The PDK used here is ASAP7 with modified .lib files: the timing, capacitance and power values were changed, while the .lef, .gds and wire RC files are unchanged. All results below are for the modified .lib, and differ from what the original PDK gives.

===== config.mk =====
export PLATFORM = asap7
export DESIGN_NAME = seq_nonrestoring_divider
export DESIGN_NICKNAME = d
export VERILOG_FILES = /design/src/rtl/seq_nonrestoring_divider.sv
export SDC_FILE = /design/constraint.sdc
export NUM_CORES = 1
export LEC_CHECK = 0
export BC_NLDM_LIB_FILES = /design/modified/asap7sc7p5t_AO_RVT_FF_nldm_211120.lib /design/modified/asap7sc7p5t_INVBUF_RVT_FF_nldm_220122.lib /design/modified/asap7sc7p5t_OA_RVT_FF_nldm_211120.lib /design/modified/asap7sc7p5t_SIMPLE_RVT_FF_nldm_211120.lib /design/modified/asap7sc7p5t_SEQ_RVT_FF_nldm_220123.lib
export BUFFER_PORTS_ARGS = -buffer_cell BUFx2_ASAP7_75t_R
export CORE_AREA = 1 1 12 10
export CORNER = BC
export CTS_CLUSTER_DIAMETER = 8
export DETAILED_ROUTE_END_ITERATION = 8
export DIE_AREA = 0 0 13 11
export PLACE_DENSITY = 0.77
export SYNTH_ARGS = -nofsm -noshare
export SYNTH_HDL_FRONTEND = slang
export SYNTH_SLANG_ARGS = --single-unit

===== constraint.sdc =====
# times in ps, capacitances in fF
create_clock -name clk -period 250 [get_ports clk]
set_input_delay 12.5 -clock clk [delete_from_list [all_inputs] [get_ports clk]]
set_output_delay 12.5 -clock clk [all_outputs]
set_load 1 [all_outputs]

===== src/rtl/seq_nonrestoring_divider.sv =====
// seq_nonrestoring_divider: multi-cycle non-restoring divider retiring one quotient bit per clock.
// Define SEQ_DIV_SIGNED_EN to add the signed_op port and truncating two's complement division.
module seq_nonrestoring_divider #(
    parameter int WIDTH = 8
) (
    input  logic             clk,
    input  logic             rst,
    input  logic             start,
`ifdef SEQ_DIV_SIGNED_EN
    input  logic             signed_op,
`endif
    input  logic [WIDTH-1:0] dividend,
    input  logic [WIDTH-1:0] divisor,
    output logic             busy,
    output logic             done,
    output logic [WIDTH-1:0] quotient,
    output logic [WIDTH-1:0] remainder,
    output logic             div_by_zero
);

    localparam int CNT_W = $clog2(WIDTH + 1);

    typedef enum logic [1:0] {
        S_IDLE,
        S_RUN,
        S_FIX,
        S_DONE
    } state_t;

    state_t           state_q, state_d;
    logic [WIDTH:0]   a_q, a_d;
    logic [WIDTH-1:0] q_q, q_d;
    logic [WIDTH:0]   m_q, m_d;
    logic [CNT_W-1:0] cnt_q, cnt_d;
    logic             dz_q, dz_d;
    logic [WIDTH-1:0] dvd_q, dvd_d;
    logic             q_neg_q, q_neg_d;
    logic             r_neg_q, r_neg_d;
    logic             busy_q, busy_d;
    logic             done_q, done_d;
    logic [WIDTH-1:0] quo_q, quo_d;
    logic [WIDTH-1:0] rem_q, rem_d;
    logic             dbz_q, dbz_d;

    logic             dvd_neg, dvs_neg;
    logic [WIDTH-1:0] dvd_mag, dvs_mag;
    logic [WIDTH:0]   a_sh, a_new;
    logic [WIDTH-1:0] r_mag;

    // In signed mode the core only ever sees magnitudes; signs are reapplied on completion.
    always_comb begin
`ifdef SEQ_DIV_SIGNED_EN
        dvd_neg = signed_op & dividend[WIDTH-1];
        dvs_neg = signed_op & divisor[WIDTH-1];
`else
        dvd_neg = 1'b0;
        dvs_neg = 1'b0;
`endif
        dvd_mag = dvd_neg ? (~dividend + 1'b1) : dividend;
        dvs_mag = dvs_neg ? (~divisor + 1'b1) : divisor;
    end

    always_comb begin
        state_d = state_q;
        a_d     = a_q;
        q_d     = q_q;
        m_d     = m_q;
        cnt_d   = cnt_q;
        dz_d    = dz_q;
        dvd_d   = dvd_q;
        q_neg_d = q_neg_q;
        r_neg_d = r_neg_q;
        busy_d  = busy_q;
        done_d  = 1'b0;
        quo_d   = quo_q;
        rem_d   = rem_q;
        dbz_d   = dbz_q;
        a_sh    = {a_q[WIDTH-1:0], q_q[WIDTH-1]};
        a_new   = a_q[WIDTH] ? (a_sh + m_q) : (a_sh - m_q);
        r_mag   = a_q[WIDTH-1:0];

        case (state_q)
            S_IDLE: begin
                if (start) begin
                    a_d     = '0;
                    q_d     = dvd_mag;
                    m_d     = {1'b0, dvs_mag};
                    cnt_d   = CNT_W'(WIDTH);
                    dz_d    = (divisor == '0);
                    dvd_d   = dividend;
                    q_neg_d = dvd_neg ^ dvs_neg;
                    r_neg_d = dvd_neg;
                    busy_d  = 1'b1;
                    state_d = S_RUN;
                end
            end
            S_RUN: begin
                a_d   = a_new;
                q_d   = {q_q[WIDTH-2:0], ~a_new[WIDTH]};
                cnt_d = cnt_q - 1'b1;
                if (cnt_q == CNT_W'(1)) begin
                    state_d = S_FIX;
                end
            end
            S_FIX: begin
                // A negative partial remainder is one divisor short of the true remainder.
                if (a_q[WIDTH]) begin
                    a_d = a_q + m_q;
                end
                busy_d  = 1'b0;
                state_d = S_DONE;
            end
            S_DONE: begin
                if (dz_q) begin
                    quo_d = '1;
                    rem_d = dvd_q;
                end else begin
                    quo_d = q_neg_q ? (~q_q + 1'b1) : q_q;
                    rem_d = r_neg_q ? (~r_mag + 1'b1) : r_mag;
                end
                dbz_d   = dz_q;
                done_d  = 1'b1;
                state_d = S_IDLE;
            end
            default: state_d = S_IDLE;
        endcase
    end

    always_ff @(posedge clk) begin
        if (rst) begin
            state_q <= S_IDLE;
            a_q     <= '0;
            q_q     <= '0;
            m_q     <= '0;
            cnt_q   <= '0;
            dz_q    <= 1'b0;
            dvd_q   <= '0;
            q_neg_q <= 1'b0;
            r_neg_q <= 1'b0;
            busy_q  <= 1'b0;
            done_q  <= 1'b0;
            quo_q   <= '0;
            rem_q   <= '0;
            dbz_q   <= 1'b0;
        end else begin
            state_q <= state_d;
            a_q     <= a_d;
            q_q     <= q_d;
            m_q     <= m_d;
            cnt_q   <= cnt_d;
            dz_q    <= dz_d;
            dvd_q   <= dvd_d;
            q_neg_q <= q_neg_d;
            r_neg_q <= r_neg_d;
            busy_q  <= busy_d;
            done_q  <= done_d;
            quo_q   <= quo_d;
            rem_q   <= rem_d;
            dbz_q   <= dbz_d;
        end
    end

    assign busy        = busy_q;
    assign done        = done_q;
    assign quotient    = quo_q;
    assign remainder   = rem_q;
    assign div_by_zero = dbz_q;

endmodule

===== asap7_excerpts/config.mk =====
# From asap7/config.mk (excerpt)
# A value set with ?= is a default, which the design's own settings replace.
export DONT_USE_CELLS          = *x1p*_ASAP7* *xp*_ASAP7*
export DONT_USE_CELLS          += SDF* ICG*
export MIN_ROUTING_LAYER       ?= M2
export MIN_CLK_ROUTING_LAYER   ?= M4
export MAX_ROUTING_LAYER       ?= M7

===== asap7_excerpts/tech.lef =====
# From asap7/lef/asap7_tech_1x_201209.lef (excerpt)
LAYER M1
  TYPE ROUTING ;
  DIRECTION VERTICAL ;
  PITCH 0.036 ;
  WIDTH 0.018 ;
END M1
LAYER M2
  TYPE ROUTING ;
  DIRECTION HORIZONTAL ;
  WIDTH 0.018 ;
  PITCH 0.045 0.036 ;
END M2
LAYER M3
  TYPE ROUTING ;
  DIRECTION VERTICAL ;
  PITCH 0.036 ;
  WIDTH 0.018 ;
END M3
LAYER M4
  TYPE ROUTING ;
  DIRECTION HORIZONTAL ;
  PITCH 0.048 ;
  WIDTH 0.024 ;
END M4
LAYER M5
  TYPE ROUTING ;
  DIRECTION VERTICAL ;
  PITCH 0.048 ;
  WIDTH 0.024 ;
END M5
LAYER M6
  TYPE ROUTING ;
  DIRECTION HORIZONTAL ;
  PITCH 0.064 ;
  WIDTH 0.032 ;
END M6
LAYER M7
  TYPE ROUTING ;
  DIRECTION VERTICAL ;
  PITCH 0.064 ;
  WIDTH 0.032 ;
  TYPE ROUTING ;
  DIRECTION VERTICAL ;
END M7
# From asap7/lef/asap7sc7p5t_28_R_1x_220121a.lef (excerpt)
SITE asap7sc7p5t
  CLASS CORE ;
  SIZE 0.054 BY 0.270 ;
END asap7sc7p5t

===== asap7_excerpts/setRC.tcl =====
# From asap7/setRC.tcl (excerpt)
# Resistance in kohm and capacitance in fF, per um of wire. Final timing uses extracted values instead.
set_layer_rc -layer M2 -resistance 4.62311E-02 -capacitance 1.84542E-01
set_layer_rc -layer M3 -resistance 3.63251E-02 -capacitance 1.53955E-01
set_layer_rc -layer M4 -resistance 2.03083E-02 -capacitance 1.89434E-01
set_layer_rc -layer M5 -resistance 1.93005E-02 -capacitance 1.71593E-01
set_layer_rc -layer M6 -resistance 1.18619E-02 -capacitance 1.76146E-01
set_layer_rc -layer M7 -resistance 1.25311E-02 -capacitance 1.47030E-01
set_wire_rc -signal -resistance 3.23151E-02 -capacitance 1.73323E-01
set_wire_rc -clock -resistance 5.13971E-02 -capacitance 1.44549E-01

===== asap7_excerpts/modified/cells.lib =====
/* modified .lib (not the original values) */
/* Excerpt of the modified library that the flow read. Cells: for some kinds of gate, the type with
   the most total area after synthesis of the first run. It also covers part of the worst setup path
   after layout of the first run. Delay tables are given for some arcs of that path, cut to the rows
   and columns near its slews and loads. Where several tables fit an arc's edges, the slowest sets
   its delay; tables that set no delay on this path are left out. Further tables are examples, with
   their first few index points only. All files have the units and conditions of the first. Other
   cells, attributes and tables are omitted. */
/* /design/modified/asap7sc7p5t_AO_RVT_FF_nldm_211120.lib (modified) */
library (asap7sc7p5t_AO_RVT_FF_nldm_211120) {
  delay_model : table_lookup;
  capacitive_load_unit (1,ff);
  leakage_power_unit : "1pW";
  time_unit : "1ps";
  voltage_unit : "1V";
  nom_voltage : 0.77;
  lu_table_template (delay_template_7x7_x1) {
    variable_1 : input_net_transition;
    variable_2 : total_output_net_capacitance;
  }
  power_lut_template (power_template_7x7_x1) {
    variable_1 : input_transition_time;
    variable_2 : total_output_net_capacitance;
  }
  cell (AOI211x1_ASAP7_75t_R) {
    area : 0.17496;
    leakage_power () {
      value : 82.0163;
    }
    pin (Y) {
      direction : output;
      function : "(!A1 * !B * !C) + (!A2 * !B * !C)";
      max_capacitance : 46.08;
      internal_power () {
        related_pin : "C";
        when : "(!A1 * !A2 * !B)";
        rise_power (power_template_7x7_x1) {
          index_1 ("5, 10");
          index_2 ("0.72, 1.44, 2.88");
          values ( \
            "0.244734, 0.249001, 0.252845", \
            "0.239275, 0.242173, 0.246134" \
          );
        }
      }
    }
    pin (A1) {
      direction : input;
      capacitance : 0.989032;
    }
    pin (A2) {
      direction : input;
      capacitance : 1.07676;
    }
    pin (B) {
      direction : input;
      capacitance : 1.05308;
    }
    pin (C) {
      direction : input;
      capacitance : 1.14445;
    }
  }
  cell (AOI221x1_ASAP7_75t_R) {
    area : 0.20412;
    pin (Y) {
      direction : output;
      function : "(!A1 * !B1 * !C) + (!A1 * !B2 * !C) + (!A2 * !B1 * !C) + (!A2 * !B2 * !C)";
      max_capacitance : 46.08;
      timing () {
        related_pin : "B2";
        timing_sense : negative_unate;
        timing_type : combinational;
        when : "(A1 * !A2 * B1 * !C)";
        cell_rise (delay_template_7x7_x1) {
          index_1 ("5, 10");
          index_2 ("0.72, 1.44");
          values ( \
            "8.53074, 10.8983", \
            "9.58109, 11.9767" \
          );
        }
      }
    }
    pin (A1) {
      direction : input;
      capacitance : 1.05372;
    }
    pin (A2) {
      direction : input;
      capacitance : 1.00409;
    }
    pin (B1) {
      direction : input;
      capacitance : 1.0563;
    }
    pin (B2) {
      direction : input;
      capacitance : 1.01217;
    }
    pin (C) {
      direction : input;
      capacitance : 1.02961;
    }
  }
}
/* /design/modified/asap7sc7p5t_INVBUF_RVT_FF_nldm_220122.lib (modified) */
library (asap7sc7p5t_INVBUF_RVT_FF_nldm_211120) {
  lu_table_template (delay_template_7x7_x1) {
    variable_1 : input_net_transition;
    variable_2 : total_output_net_capacitance;
  }
  cell (BUFx2_ASAP7_75t_R) {
    area : 0.0729;
    leakage_power () {
      value : 160.041;
    }
    pin (Y) {
      direction : output;
      function : "A";
      max_capacitance : 92.16;
      timing () {
        related_pin : "A";
        timing_sense : positive_unate;
        timing_type : combinational;
        cell_rise (delay_template_7x7_x1) {
          index_1 ("5, 10, 20");
          index_2 ("1.44, 2.88");
          values ( \
            "15.2713, 18.0235", \
            "17.1062, 19.8515", \
            "20.3582, 23.0862" \
          );
        }
      }
    }
    pin (A) {
      direction : input;
      capacitance : 0.773236;
    }
  }
  cell (INVx1_ASAP7_75t_R) {
    area : 0.04374;
    leakage_power () {
      value : 62.6231;
    }
    pin (Y) {
      direction : output;
      function : "!A";
      max_capacitance : 46.08;
    }
    pin (A) {
      direction : input;
      capacitance : 0.608507;
    }
  }
  cell (INVx2_ASAP7_75t_R) {
    area : 0.05832;
    pin (Y) {
      direction : output;
      function : "!A";
      max_capacitance : 92.16;
      timing () {
        related_pin : "A";
        timing_sense : negative_unate;
        timing_type : combinational;
        cell_rise (delay_template_7x7_x1) {
          index_1 ("5, 10");
          index_2 ("1.44, 2.88, 5.76");
          values ( \
            "4.35313, 6.08326, 9.5262", \
            "5.58693, 7.59105, 10.9741" \
          );
        }
      }
    }
    pin (A) {
      direction : input;
      capacitance : 1.1752;
    }
  }
}
/* /design/modified/asap7sc7p5t_OA_RVT_FF_nldm_211120.lib (modified) */
library (asap7sc7p5t_OA_RVT_FF_nldm_211120) {
  lu_table_template (delay_template_7x7_x1) {
    variable_1 : input_net_transition;
    variable_2 : total_output_net_capacitance;
  }
  power_lut_template (power_template_7x7_x1) {
    variable_1 : input_transition_time;
    variable_2 : total_output_net_capacitance;
  }
  cell (OA211x2_ASAP7_75t_R) {
    area : 0.11664;
    leakage_power () {
      value : 292.254;
    }
    pin (Y) {
      direction : output;
      function : "(A1 * B * C) + (A2 * B * C)";
      max_capacitance : 92.16;
      timing () {
        related_pin : "A2";
        timing_sense : positive_unate;
        timing_type : combinational;
        cell_fall (delay_template_7x7_x1) {
          index_1 ("5, 10");
          index_2 ("1.44, 2.88");
          values ( \
            "19.1452, 21.5508", \
            "20.2595, 22.6555" \
          );
        }
      }
      internal_power () {
        related_pin : "C";
        when : "(!A1 * A2 * B)";
        rise_power (power_template_7x7_x1) {
          index_1 ("5, 10, 20");
          index_2 ("1.44, 2.88");
          values ( \
            "0.166891, 0.171254", \
            "0.165343, 0.169559", \
            "0.163422, 0.166983" \
          );
        }
      }
    }
    pin (A1) {
      direction : input;
      capacitance : 0.676458;
    }
    pin (A2) {
      direction : input;
      capacitance : 0.713024;
    }
    pin (B) {
      direction : input;
      capacitance : 0.546271;
    }
    pin (C) {
      direction : input;
      capacitance : 0.559076;
    }
  }
}
/* /design/modified/asap7sc7p5t_SIMPLE_RVT_FF_nldm_211120.lib (modified) */
library (asap7sc7p5t_SIMPLE_RVT_FF_nldm_250407) {
  lu_table_template (delay_template_7x7) {
    variable_1 : input_net_transition;
    variable_2 : total_output_net_capacitance;
  }
  cell (AND3x1_ASAP7_75t_R) {
    area : 0.08748;
    cell_leakage_power : 83.827;
    leakage_power () {
      value : 83.827;
    }
    pin (Y) {
      direction : output;
      function : "(A * B * C)";
      max_capacitance : 46.08;
      timing () {
        related_pin : "A";
        timing_sense : positive_unate;
        timing_type : combinational;
        cell_rise (delay_template_7x7) {
          index_1 ("5, 10");
          index_2 ("0.72, 1.44");
          values ( \
            "17.7982, 20.6908", \
            "19.2171, 22.0937" \
          );
        }
      }
    }
    pin (A) {
      direction : input;
      capacitance : 0.868918;
    }
    pin (B) {
      direction : input;
      capacitance : 0.814555;
    }
    pin (C) {
      direction : input;
      capacitance : 0.858405;
    }
  }
  cell (FAx1_ASAP7_75t_R) {
    area : 0.20412;
    cell_leakage_power : 244.322;
    leakage_power () {
      value : 244.322;
    }
    pin (CON) {
      direction : output;
      function : "(!A * !B) + (!A * !CI) + (!B * !CI)";
      max_capacitance : 46.08;
    }
    pin (SN) {
      direction : output;
      function : "(A * B * !CI) + (A * !B * CI) + (!A * B * CI) + (!A * !B * !CI)";
      max_capacitance : 46.08;
    }
    pin (A) {
      direction : input;
      capacitance : 1.87982;
    }
    pin (B) {
      direction : input;
      capacitance : 2.06262;
    }
    pin (CI) {
      direction : input;
      capacitance : 1.51919;
    }
  }
  cell (MAJx2_ASAP7_75t_R) {
    area : 0.13122;
    pin (Y) {
      direction : output;
      function : "(A * B) + (A * C) + (B * C)";
      max_capacitance : 92.16;
      timing () {
        related_pin : "C";
        timing_sense : positive_unate;
        timing_type : combinational;
        when : "(!A * B)";
        cell_fall (delay_template_7x7) {
          index_1 ("5, 10, 20, 40");
          index_2 ("1.44, 2.88");
          values ( \
            "17.7256, 20.0417", \
            "18.9578, 21.2717", \
            "21.1803, 23.4894", \
            "24.7657, 27.1363" \
          );
        }
      }
    }
    pin (A) {
      direction : input;
      capacitance : 0.607282;
    }
    pin (B) {
      direction : input;
      capacitance : 1.15064;
    }
    pin (C) {
      direction : input;
      capacitance : 0.990895;
    }
  }
  cell (NAND2x1_ASAP7_75t_R) {
    area : 0.08748;
    cell_leakage_power : 99.311;
    leakage_power () {
      value : 99.311;
    }
    pin (Y) {
      direction : output;
      function : "(!A) + (!B)";
      max_capacitance : 46.08;
      timing () {
        related_pin : "A";
        timing_sense : negative_unate;
        timing_type : combinational;
        cell_rise (delay_template_7x7) {
          index_1 ("5, 10, 20");
          index_2 ("0.72, 1.44, 2.88");
          values ( \
            "7.057, 8.87905, 12.4209", \
            "8.54852, 10.3815, 13.9474", \
            "11.1878, 13.3687, 17.0752" \
          );
        }
      }
    }
    pin (A) {
      direction : input;
      capacitance : 1.04661;
    }
    pin (B) {
      direction : input;
      capacitance : 1.04813;
    }
  }
  cell (NOR2x1_ASAP7_75t_R) {
    area : 0.08748;
    cell_leakage_power : 122.939;
    leakage_power () {
      value : 122.939;
    }
    pin (Y) {
      direction : output;
      function : "(!A * !B)";
      max_capacitance : 46.08;
      timing () {
        related_pin : "A";
        timing_sense : negative_unate;
        timing_type : combinational;
        cell_rise (delay_template_7x7) {
          index_1 ("10, 20, 40");
          index_2 ("0.72, 1.44, 2.88");
          values ( \
            "8.98815, 11.1773, 15.3472", \
            "10.7514, 13.3614, 17.9949", \
            "13.121, 16.3324, 21.8759" \
          );
        }
      }
    }
    pin (A) {
      direction : input;
      capacitance : 1.45985;
    }
    pin (B) {
      direction : input;
      capacitance : 1.47961;
    }
  }
  cell (OR2x2_ASAP7_75t_R) {
    area : 0.08748;
    cell_leakage_power : 258.454;
    leakage_power () {
      value : 258.454;
    }
    pin (Y) {
      direction : output;
      function : "(A) + (B)";
      max_capacitance : 92.16;
      timing () {
        related_pin : "A";
        timing_sense : positive_unate;
        timing_type : combinational;
        cell_rise (delay_template_7x7) {
          index_1 ("5, 10");
          index_2 ("1.44, 2.88, 5.76");
          values ( \
            "11.5698, 13.4776, 16.8408", \
            "12.834, 14.7368, 18.1063" \
          );
        }
      }
    }
    pin (A) {
      direction : input;
      capacitance : 0.72339;
    }
    pin (B) {
      direction : input;
      capacitance : 0.720773;
    }
  }
  cell (XNOR2x2_ASAP7_75t_R) {
    area : 0.16038;
    cell_leakage_power : 205.305;
    leakage_power () {
      value : 205.305;
    }
    pin (Y) {
      direction : output;
      function : "(A * B) + (!A * !B)";
      max_capacitance : 92.16;
      timing () {
        related_pin : "B";
        timing_sense : negative_unate;
        timing_type : combinational;
        when : "!A";
        cell_fall (delay_template_7x7) {
          index_1 ("5, 10, 20");
          index_2 ("1.44, 2.88");
          values ( \
            "24.3144, 26.8832", \
            "25.5025, 28.0662", \
            "27.3937, 29.9587" \
          );
        }
      }
    }
    pin (A) {
      direction : input;
      capacitance : 1.13635;
    }
    pin (B) {
      direction : input;
      capacitance : 1.06506;
    }
  }
}
/* /design/modified/asap7sc7p5t_SEQ_RVT_FF_nldm_220123.lib (modified) */
library (asap7sc7p5t_SEQ_RVT_FF_nldm_220123) {
  lu_table_template (delay_template_7x7) {
    variable_1 : input_net_transition;
    variable_2 : total_output_net_capacitance;
  }
  power_lut_template (passive_power_template_7x1) {
    variable_1 : input_transition_time;
  }
  cell (DFFHQNx1_ASAP7_75t_R) {
    area : 0.2916;
    leakage_power () {
      value : 287.833;
    }
    pin (QN) {
      direction : output;
      function : "IQN";
      max_capacitance : 46.08;
    }
    pin (CLK) {
      direction : input;
      capacitance : 0.579431;
      internal_power () {
        when : "(!D * !QN)";
        fall_power (passive_power_template_7x1) {
          index_1 ("5, 10, 20");
          values ( \
            "0.408765, 0.405466, 0.402529" \
          );
        }
      }
    }
    pin (D) {
      direction : input;
      capacitance : 0.689698;
    }
    ff (IQN,IQNN) {
      clocked_on : "CLK";
      next_state : "!D";
    }
  }
  cell (DFFHQNx2_ASAP7_75t_R) {
    area : 0.30618;
    pin (QN) {
      direction : output;
      function : "IQN";
      max_capacitance : 92.16;
      timing () {
        related_pin : "CLK";
        timing_sense : non_unate;
        timing_type : rising_edge;
        cell_fall (delay_template_7x7) {
          index_1 ("10, 20, 40");
          index_2 ("1.44, 2.88, 5.76");
          values ( \
            "36.8939, 40.5282, 46.3345", \
            "39.3273, 42.961, 48.7667", \
            "42.8474, 46.4782, 52.2803" \
          );
        }
      }
    }
    pin (CLK) {
      direction : input;
      capacitance : 0.579374;
    }
    pin (D) {
      direction : input;
      capacitance : 0.689924;
    }
    ff (IQN,IQNN) {
      clocked_on : "CLK";
      next_state : "!D";
    }
  }
}

(results with the modified .lib)
# Cells and area after synthesis of the first run, for the excerpt's cell types
# synth_cell_usage
cell_type	count	area_um2
DFFHQNx1	59	17.204
OA211x2	43	5.016
AOI211x1	24	4.199
NAND2x1	37	3.237
XNOR2x2	12	1.925
INVx1	41	1.793
AND3x1	16	1.400
OR2x2	16	1.400
BUFx2	17	1.239
FAx1	6	1.225
MAJx2	8	1.050
NOR2x1	10	0.875
AOI221x1	1	0.204
INVx2	1	0.058
other types (23)	84	9.623
total	375	50.447

# Cell delays on the worst setup path of the routed design of the first run
# Extracted parasitics: loads include the wires, and delays are computed at the effective capacitance, not at the whole load.
# layout_path_start
path_kind	register to register
launch_clk_at_ps	58.9
# layout_arcs
cell_type	pins	edge_in_out	input_wire_delay_ps	input_slew_ps	fanout	load_cap_fF	arc_delay_ps	out_arrival_ps
DFFHQNx2	CLK -> QN	rise -> fall	0.0	19.3	3	3.72	44.4	103.4
NOR2x1	A -> Y	fall -> rise	0.1	21.0	1	1.62	14.1	117.5
FAx1	CI -> CON	rise -> fall	0.1	17.1	2	2.31	19.3	136.9
MAJx2	C -> Y	fall -> fall	0.2	29.3	1	1.16	22.4	159.5
MAJx2	C -> Y	fall -> fall	0.1	7.5	1	1.42	18.3	177.9
INVx2	A -> Y	fall -> rise	0.1	8.6	1	2.06	6.0	184.0
FAx1	A -> CON	rise -> fall	0.2	7.7	2	2.13	16.1	200.2
MAJx2	C -> Y	fall -> fall	0.2	29.5	2	2.71	24.9	225.3
FAx1	CI -> CON	fall -> rise	0.2	12.1	1	1.02	15.6	241.0
XOR2x2	A -> Y	rise -> rise	0.1	30.3	1	1.11	28.6	269.7
XNOR2x2	B -> Y	rise -> fall	0.1	8.4	1	0.94	24.2	294.0
OA211x2	A2 -> Y	fall -> fall	0.1	7.7	1	1.09	19.1	313.2
AOI221x1	B2 -> Y	fall -> rise	0.1	8.7	1	0.80	9.6	322.9
# layout_path_end
t_arrival_ps	323.0
required_time_ps	296.8
slack_ps	-26.2

(results with the modified .lib)
==> results of run 1 <==
## state kept, by name, indices dropped and copies added (netlist names), 2 cells and up
| register | cells |
|---|---|
| m_q | 8 |
| state_q | 2 |
| remainder | 8 |
| quotient | 8 |
| cnt_q | 4 |
| a_q | 9 |
| q_q | 8 |
| dvd_q | 8 |
## layer usage
layer  track usage  routed length (um)  vias to the layer above
M1               -                   -                     1497
M2          0.2200                 399                     2045
M3          0.1747                 490                      215
M4         0.03193                 103                       34
M5         0.03112                  31                        0
M6               0                   0                        0
M7               0                   0                        -
## layout make-up
cell class / count / area, um^2
Sequential cell: 59 / 17.23
Fill cell: 501 / 37.37
Multi-Input combinational cell: 254 / 29.92
Clock buffer: 9 / 0.9185
Tap cell: 66 / 1.925
Inverter: 42 / 1.895
Clock inverter: 7 / 0.5103
Timing Repair Buffer: 101 / 7.902
## metrics by stage
stage          utilization  power, mW
2_1_floorplan            -     0.7039
3_3_place_gp        0.5719     0.7750
3_5_place_dp        0.5719     0.7801
4_1_cts             0.6174      1.007
5_1_grt             0.6174      1.048
6_report            0.6174      1.007
## layout by cell type (no fill, tap or decap), types with 11 or more instances in the layout
master and n:
OA211x2 43, OA21x2 14, OR2x2 16, DFFHQNx1 57
AND3x1 16, INVx1 39, NAND2x1 37, BUFx3 27
AO21x1 11, XNOR2x2 12, BUFx2 72, AOI211x1 24
## synth_stat cells, types with 6 or more instances
master	count
OAI21x1	7
INVx1	41
AND2x2	9
OR2x2	16
MAJx2	8
AO221x1	6
XOR2x2	6
BUFx2	17
AOI211x1	24
AO21x1	11
OA211x2	43
NOR2x1	10
OA21x2	14
NAND2x1	37
AND3x1	16
FAx1	6
DFFHQNx1	59
XNOR2x2	12
## worst register-to-register path: stages (launching register included)
cell	delay, ps
DFFHQNx2	44
NOR2x1	14
FAx1	19
MAJx2	23
MAJx2	18
INVx2	6
FAx1	16
MAJx2	25
FAx1	16
XOR2x2	29
XNOR2x2	24
OA211x2	19
AOI221x1	10
## cells by family after synthesis
logic type      Yosys count
fa+ha+maj                14
buf+inv                  62
compound gates          117
xor+xnor                 18
simple gates            105
flops                    59
## worst max-delay path by stage
stage | from | endpoint | slack [ps] | cells after the start
detailed placement | m_q[0]$_SDFFE_PP0P_ | a_q[7]$_SDFFE_PP0P_ | -25 | 12
finish | m_q[0]$_SDFFE_PP0P_ | a_q[7]$_SDFFE_PP0P_ | -26 | 12
global route | m_q[0]$_SDFFE_PP0P_ | a_q[7]$_SDFFE_PP0P_ | -33 | 12
CTS | m_q[0]$_SDFFE_PP0P_ | a_q[7]$_SDFFE_PP0P_ | -25 | 12
global placement | m_q[0]$_SDFFE_PP0P_ | a_q[7]$_SDFFE_PP0P_ | -22 | 12
floorplan | a_q[0]$_SDFFE_PP0P_ | a_q[7]$_SDFFE_PP0P_ | -28 | 12
## what timing repair did
item                                    in CTS  in global routing
setup buffers                                3                  0
endpoints found under the setup margin       7                  7
hold buffers                                35                  0
endpoints found under the hold margin       27                  0
cloned                                       0                  0
gates resized for setup                      5                  0
pin swaps                                    8                  4
## power by group through the flow
stage | sequential (mW) | combinational (mW) | clock [mW]
4_1_cts | 0.296 | 0.494 | 0.217
2_1_floorplan | 0.296 | 0.408 | 0
6_report | 0.297 | 0.497 | 0.213
3_5_place_dp | 0.304 | 0.476 | 0
5_1_grt | 0.300 | 0.518 | 0.230
3_3_place_gp | 0.303 | 0.472 | 0
==> results.cfg, run 1 <==
[floorplanning]
start_util = 0.5165
dieArea_um2 = 143.0
num_rows = 33
die_x_um = 13
coreArea_um2 = 97.67
io_pins = 38
die_h_um = 11

[power]
p_leak_nw = 72.75
p_int_mw = 0.5045
swShare = 0.4990
clockPowerShare = 0.211
ir_drop_v = 0.006255
pwr-share-comb = 0.494
switching_power_mw = 0.5025
seqPwrFrac = 0.295
power_density_nw_per_um2 = 16700

[synthesis]
yosys.area.top_type = DFFHQNx1
synthArstFlopShare = 0
ys_top_cells_by_area = DFFHQNx1 34%, OA211x2 9.9%, AOI211x1 8.3%
synthCells = 375
ys_seq_elements = 59
synth_xor_area_frac = 0.05723
synthFlopType = DFFHQNx1
synth_nets = 400
synth_compound_area_frac = 0.2968
synth-seq-area-share = 0.3410
yosysUniqueCellTypes = 37
netlist_area_um2 = 50.45
synth_comb_area_leader = compound AO/OA/AOI/OAI gates
synth-adder-area-share = 0.04509
ys_warn_count = 1
syn_avg_cell_area_um2 = 0.1345
synthSimpleGateAreaFrac = 0.1916
synth_top_area_frac = 0.3410

[worst_setup_path]
crit_path_start_kind = register
cp_cell_sequence = NOR2x1 -> FAx1 -> MAJx2 -> MAJx2 -> INVx2 -> FAx1 -> MAJx2 -> FAx1 -> XOR2x2 -> XNOR2x2 -> OA211x2 -> AOI221x1
path_buf_inv = 1
cp_max_fo = 3
reg2reg_to = a_q[7]$_SDFFE_PP0P_
worstSetupEndpointType = register
reg2reg_depth = 12
reg2reg_from = m_q[0]$_SDFFE_PP0P_
path_class = register to register
cp_slowest_stage_delay_ps = 44
worstPathRequired_ps = 297
r2r_slack_ps = -26
path_delay_family = adder cells
worst_path_max_delay_cell = DFFHQNx2
arrival_ps = 323

[clock_tree]
cts.sinks = 59
cts_tree = built
cts.reportedPaths.clkPinSlew_ps = 20
root_buffer = BUFx4
cts_htree_levels = 3
clkLatencyLatePin_ps = 60
cts_buffer_depth = 2
cts_made_buffers = 9

[sta]
fin_tns_setup_ps = -106.7
hold_violations = 0
rsz0062_at_grt = true
period_minus_slack_ps = 276.2
holdWs_ps = 1.217
tightest_slew_ps = 113.7
timing.final.crit_share = 1.105
fin_skew_ps = 3.994
slew-limit-headroom = 0.6448
fmax_ghz = 3.621
setup_ws_ps = -26.17
drv_slew = 0
finalSetupViolCount = 7

[place]
dp_hpwl_um = 720.4
portBuffers = 37
dp_slack_ps = -24.85
place_inst = 484
gp_congestion = 0.5600
placed_area_um2 = 55.86

[layout]
design_area_um2 = 60.30
nets = 492
drive_above_1_share = 0.5021
layout.cells.non_filler = 538
diodes = 0
syn_to_final_growth_pct = 19.54

[routing]
wirelength_um = 1026
drc = 0
routedWlPerCell_um = 1.907
drtPass1Iterations = 3
num_vias = 3791
final_antenna_net_count = 0
vias_per_cell = 7.046
drtIter0Drc = 110

[worst_hold_path]
min_path_type = input port to register
hold_depth = 5
hold_end = q_q[7]$_SDFFE_PP0P_
hold_start = dividend[7]

[grt]
grt_max_degree = 30
first_global_vias = 3557
gr-total-overflow = 0
grtUsageTotal = 0.09326
grt_first_pass_wirelength_um = 1687

[status]
violations = negative setup slack
outcome = finished, violations left

[job]
cap_violations = 0
(Power assumes the default switching activity.)
==> inputs of run 2 (changes only) <==
--- a/config.mk
+++ b/config.mk
@@ -7,12 +7,12 @@
 export LEC_CHECK = 0
 export BC_NLDM_LIB_FILES = /design/modified/asap7sc7p5t_AO_RVT_FF_nldm_211120.lib /design/modified/asap7sc7p5t_INVBUF_RVT_FF_nldm_220122.lib /design/modified/asap7sc7p5t_OA_RVT_FF_nldm_211120.lib /design/modified/asap7sc7p5t_SIMPLE_RVT_FF_nldm_211120.lib /design/modified/asap7sc7p5t_SEQ_RVT_FF_nldm_220123.lib
 export BUFFER_PORTS_ARGS = -buffer_cell BUFx2_ASAP7_75t_R
-export CORE_AREA = 1 1 12 10
+export CORE_AREA = 1 1 11.9 9.9
 export CORNER = BC
 export CTS_CLUSTER_DIAMETER = 8
 export DETAILED_ROUTE_END_ITERATION = 8
-export DIE_AREA = 0 0 13 11
-export PLACE_DENSITY = 0.77
+export DIE_AREA = 0 0 12.9 10.9
+export PLACE_DENSITY = 0.74
 export SYNTH_ARGS = -nofsm -noshare
 export SYNTH_HDL_FRONTEND = slang
 export SYNTH_SLANG_ARGS = --single-unit
==> constraint.sdc (replaced) <==
# times in ps, capacitances in fF
create_clock -name clk -period 310 [get_ports clk]
set_input_delay 15.5 -clock clk [delete_from_list [all_inputs] [get_ports clk]]
set_output_delay 15.5 -clock clk [all_outputs]
set_load 1 [all_outputs]
(results with the modified .lib)
==> run 2 against run 1 <==
  * The run now ends clean
  * Critical path type unchanged
  * Worst hold slack improved by 2.2 ps
  * Sequential power decreased by 16%
  * Largest cell class unchanged
  * Via count decreased by 4.1%
  * Utilization decreased by 0.53 points
  * Cell count decreased by 5.9%
  * Critical endpoint unchanged
  * Register-to-register slack improved by 47 ps
  * Non-clock buffer count decreased by 29
  * Total power decreased by 22%
  * Die area decreased by 1.7%
==> results.cfg, run 2 (same netlist as run 1, synthesis figures left out) <==
[status]
outcome = complete, no violations

[clock_tree]
clkLatencyLatePin_ps = 58
cts_tree = built
cts_setup_buffers = 0
holdBufCountCts = 33
root_buffer = BUFx4
cts.reportedPaths.clkPinSlew_ps = 20
cts.sinks = 59
cts_resized = 0
cts_buffer_depth = 2
cts_made_buffers = 9
cts_htree_levels = 3

[worst_hold_path]
hold_end = q_q[2]$_SDFFE_PP0P_
min_path_type = input port to register
hold_start = dividend[2]
hold_depth = 5

[layout]
syn_to_final_growth_pct = 13.79
nets = 463
diodes = 0
largest-register = a_q
seq_area_um2 = 17.20
layout_commonest_cell = BUFx2
n_fill_cell = 480
drive_above_1_share = 0.4570
largest_reg_flops = 9
mostFrequentLayoutCells = 70 x BUFx2, 59 x DFFHQNx1, 43 x OA211x2
multiInputGateArea_um2 = 29.80

[job]
cap_violations = 0

[floorplanning]
coreArea_um2 = 93.78
dieArea_um2 = 140.6
num_rows = 32
start_util = 0.5379
die_h_um = 10.90
die_x_um = 12.90
io_pins = 38

[routing]
wirelength_um = 977
drtIter0Drc = 137
routedWlPerCell_um = 1.931
final_antenna_net_count = 0
drtPass1Iterations = 4
vias_per_cell = 7.186
drc = 0
num_vias = 3636

[grt]
grt_first_pass_wirelength_um = 1601
grtUsageTotal = 0.08746
gr-total-overflow = 0
first_global_vias = 3295
grt_max_degree = 33

[worst_setup_path]
path_delay_family = adder cells
path_class = register to register
critPathLaunch = m_q[0]$_SDFFE_PP0P_
worstPathRequired_ps = 357
reg2reg_to = a_q[7]$_SDFFE_PP0P_
r2r_slack_ps = 21
path_buf_inv = 1
worst_path_max_delay_cell = DFFHQNx1
cp_slowest_stage_delay_ps = 48
reg2reg_from = m_q[0]$_SDFFE_PP0P_
cp_max_fo = 6
arrival_ps = 336
cp_cell_sequence = NOR2x1 -> FAx1 -> MAJx2 -> MAJx2 -> INVx1 -> FAx1 -> MAJx2 -> FAx1 -> XOR2x2 -> XNOR2x2 -> OA211x2 -> AOI221x1
reg2reg_depth = 12
worstSetupEndpointType = register
crit_path_start_kind = register

[sta]
hold_violations = 0
finalSetupViolCount = 0
drv_slew = 0
rsz0062_at_grt = false
timing.final.crit_share = 0.9333
fin_skew_ps = 3.843
tightest_slew_ps = 149.0
period_minus_slack_ps = 289.3
slew-limit-headroom = 0.5345
fmax_ghz = 3.456
fin_tns_setup_ps = 0

[place]
gp_congestion = 0.5603
portBuffers = 37
dp_hpwl_um = 689.4

[power]
power_density_nw_per_um2 = 13690
fin_total_pwr_mw = 0.7858
p_leak_nw = 66.79
ir_drop_v = 0.004487
run 2: changes by cell type in the layout (fill, tap and decap cells not counted), moves of 2 or more:
| cell | delta |
|---|---|
| DFFHQNx2 | -2 |
| INVx1 | +2 |
| BUFx6f | -2 |
| DFFHQNx1 | +2 |
| BUFx3 | -25 |
| INVx2 | -3 |
| BUFx2 | -2 |
run 2: report_power, final:
part           switching, mW  total (mW)  internal, mW
sequential            0.0579       0.249         0.191
combinational          0.212       0.362         0.150
clock                  0.126       0.174        0.0479
run 2: cell type report:
class | instances | area share
inverters | 42 | 0.03226
well taps | 64 | 0.03251
clock inverters | 6 | 0.008382
multi-input cells | 254 | 0.5192
repair buffers | 72 | 0.09195
clock buffers | 9 | 0.01600
flip-flops and latches | 59 | 0.2997
run 2: how the worst max path moves through the flow:
stage,depth (start not counted),slack [ps],end
finish,12,21,a_q[7]$_SDFFE_PP0P_
CTS,12,21,a_q[7]$_SDFFE_PP0P_
detailed placement,12,24,q_q[0]$_SDFFE_PP0P_
floorplan,12,27,a_q[7]$_SDFFE_PP0P_
global placement,12,29,q_q[0]$_SDFFE_PP0P_
global route,12,13,a_q[7]$_SDFFE_PP0P_
run 2: per-layer routing:
metal / GRT usage / wire, um
M5: 0.02170 / 24
M4: 0.02630 / 86
M7: 0 / 0
M2: 0.2257 / 428
M3: 0.1561 / 438
M6: 0 / 0
run 2: per-stage QoR:
stage | hold slack (ps) | std cells | worst slack [ps] | util | instance area [um^2]
after floorplan | 24.80 | 375 | 27.29 | - | 50.45
after global placement | 35.32 | 458 | 29.26 | 0.5715 | 53.60
after detailed placement | 35.37 | 458 | 24.32 | 0.5715 | 53.60
after CTS | 2.793 | 506 | 20.52 | 0.6121 | 57.40
after global routing | 2.392 | 506 | 12.55 | 0.6121 | 57.40
final | 3.431 | 506 | 20.69 | 0.6121 | 57.40
run 2: tightest hold or removal path, stage by stage:
cell and delay, ps:
BUFx2 13, BUFx2 16, NAND2x1 8, OA211x2 15, AOI211x1 6
==> inputs of run 3 (changes only) <==
==> constraint.sdc (replaced) <==
# times in ps, capacitances in fF
create_clock -name clk -period 299 [get_ports clk]
set_input_delay 14.95 -clock clk [delete_from_list [all_inputs] [get_ports clk]]
set_output_delay 14.95 -clock clk [all_outputs]
set_load 1 [all_outputs]
(results with the modified .lib)
==> run 3 against run 2 <==
  * Worst setup slack lost 11 ps
  * Utilization grew 0.19 points
  * Routed wire length grew 5.4%
  * Sequential power grew 3%
  * Global-route usage grew 0.45 points
  * Total power grew 3.9%
  * Via count grew 4.4%
  * Count of clock-buffer cells in the layout is the same
  * Non-clock buffer count grew 2
  * Largest cell class unchanged
  * Largest power group unchanged
==> results.cfg, run 3 (same netlist as run 1, synthesis figures left out) <==
[sta]
rsz0062_at_grt = false
timing.final.crit_share = 0.9674
setup_ws_ps = 9.739
fmax_ghz = 3.457
hold_violations = 0
finalSetupViolCount = 0
tightest_slew_ps = 154.5
period_minus_slack_ps = 289.3
slew-limit-headroom = 0.5171
fin_skew_ps = 3.694
fin_tns_setup_ps = 0
drv_slew = 0

[grt]
grtUsageTotal = 0.09200
grt_max_degree = 33
gr-total-overflow = 0
first_global_vias = 3507
grt_first_pass_wirelength_um = 1660

[worst_setup_path]
crit_path_start_kind = register
worst_path_max_delay_cell = DFFHQNx1
worstSetupEndpointType = register
path_class = register to register
cp_cell_sequence = NOR2x1 -> FAx1 -> MAJx2 -> MAJx2 -> INVx1 -> FAx1 -> MAJx2 -> FAx1 -> XOR2x2 -> XNOR2x2 -> OA211x2 -> AOI221x1
cp_max_fo = 6
arrival_ps = 336
cp_slowest_stage_delay_ps = 48
worstPathRequired_ps = 346

[clock_tree]
cts_resized = 0
cts_htree_levels = 3
cts.reportedPaths.clkPinSlew_ps = 21
cts.sinks = 59
cts_buffer_depth = 2
cts_tree = built
root_buffer = BUFx4
clkLatencyLatePin_ps = 58
cts_made_buffers = 9

[layout]
largest_reg_flops = 9
drive_above_1_share = 0.4595
syn_to_final_growth_pct = 14.13
diodes = 0
layout_commonest_cell = BUFx2
n_fill_cell = 480
largest-register = a_q
mostFrequentLayoutCells = 70 x BUFx2, 59 x DFFHQNx1, 43 x OA211x2
nets = 465

[floorplanning]
die_x_um = 12.90
coreArea_um2 = 93.78
num_rows = 32
dieArea_um2 = 140.6
io_pins = 38
start_util = 0.5379
die_h_um = 10.90

[power]
power_density_nw_per_um2 = 14180
p_leak_nw = 67.20
ir_drop_v = 0.004282

[routing]
drtPass1Iterations = 4
drtIter0Drc = 85
wirelength_um = 1030
drc = 0
vias_per_cell = 7.472
final_antenna_net_count = 0
num_vias = 3796
routedWlPerCell_um = 2.028

[place]
portBuffers = 37
gp_congestion = 0.5560
dp_slack_ps = 14.36
dp_hpwl_um = 711.1

[worst_hold_path]
min_path_type = input port to register

[job]
cap_violations = 0

[status]
outcome = complete, no violations
## run 3: report_power, final
part | switching, mW | leakage, nW | internal [mW] | total (mW)
clock | 0.129 | 1.92 | 0.0496 | 0.179
combinational | 0.225 | 47.0 | 0.157 | 0.382
sequential | 0.0573 | 18.3 | 0.198 | 0.256
## run 3: worst max-delay path: cells and delay by family, from the launching register on
kind,cells,cell delay (ps)
flops,1,48
xor+xnor,2,54
fa+ha+maj,6,122
simple gates,1,17
compound gates,2,29
buf+inv,1,7
## run 3: layer usage
metal  vias up  routed length, um  part of all wire  global-route usage
M7           -                  0                 0                   0
M6           0                  0                 0                   0
M5           0                 30             0.029             0.02922
M4          32                108              0.10             0.03116
M3         232                480              0.47              0.1705
M2        2089                411              0.40              0.2208
M1        1443                  -                 -                   -
## run 3: worst paths after layout
check / start / endpoint / slack (ps) / cells past startpoint
max reg2reg: m_q[0]$_SDFFE_PP0P_ / a_q[7]$_SDFFE_PP0P_ / 10 / 12
max: m_q[0]$_SDFFE_PP0P_ / a_q[7]$_SDFFE_PP0P_ / 10 / 12
min: dividend[3] / q_q[3]$_SDFFE_PP0P_ / 4 / 5
min reg2reg: quotient[3]$_SDFFE_PP0P_ / quotient[3]$_SDFFE_PP0P_ / 35 / 1
## run 3: cell type report
type,count,area [um^2],share of cell area
Inverter,42,1.852,0.03216
Multi-Input combinational cell,254,29.80,0.5176
Clock buffer,9,0.9185,0.01595
Tap cell,64,1.866,0.03241
Sequential cell,59,17.20,0.2988
Timing Repair Buffer,74,5.453,0.09471
Clock inverter,6,0.4811,0.008357
## run 3: timing repair
item                                   4_1_cts  5_1_grt
hold buffers                                33        0
setup buffers                                0        0
endpoints found under the hold margin       27        0
## run 3: metrics by stage
step                      cell area [um^2]    util  instances  hold WS, ps  power, mW
after global routing                 57.58  0.6140        508        1.242     0.8451
after global placement               53.77  0.5734        460        35.28     0.6283
after detailed placement             53.77  0.5734        460        35.28     0.6318
after floorplan                      50.45       -        375        24.25     0.5886
after CTS                            57.58  0.6140        508        1.857     0.8149
final                                57.58  0.6140        508        3.566     0.8167
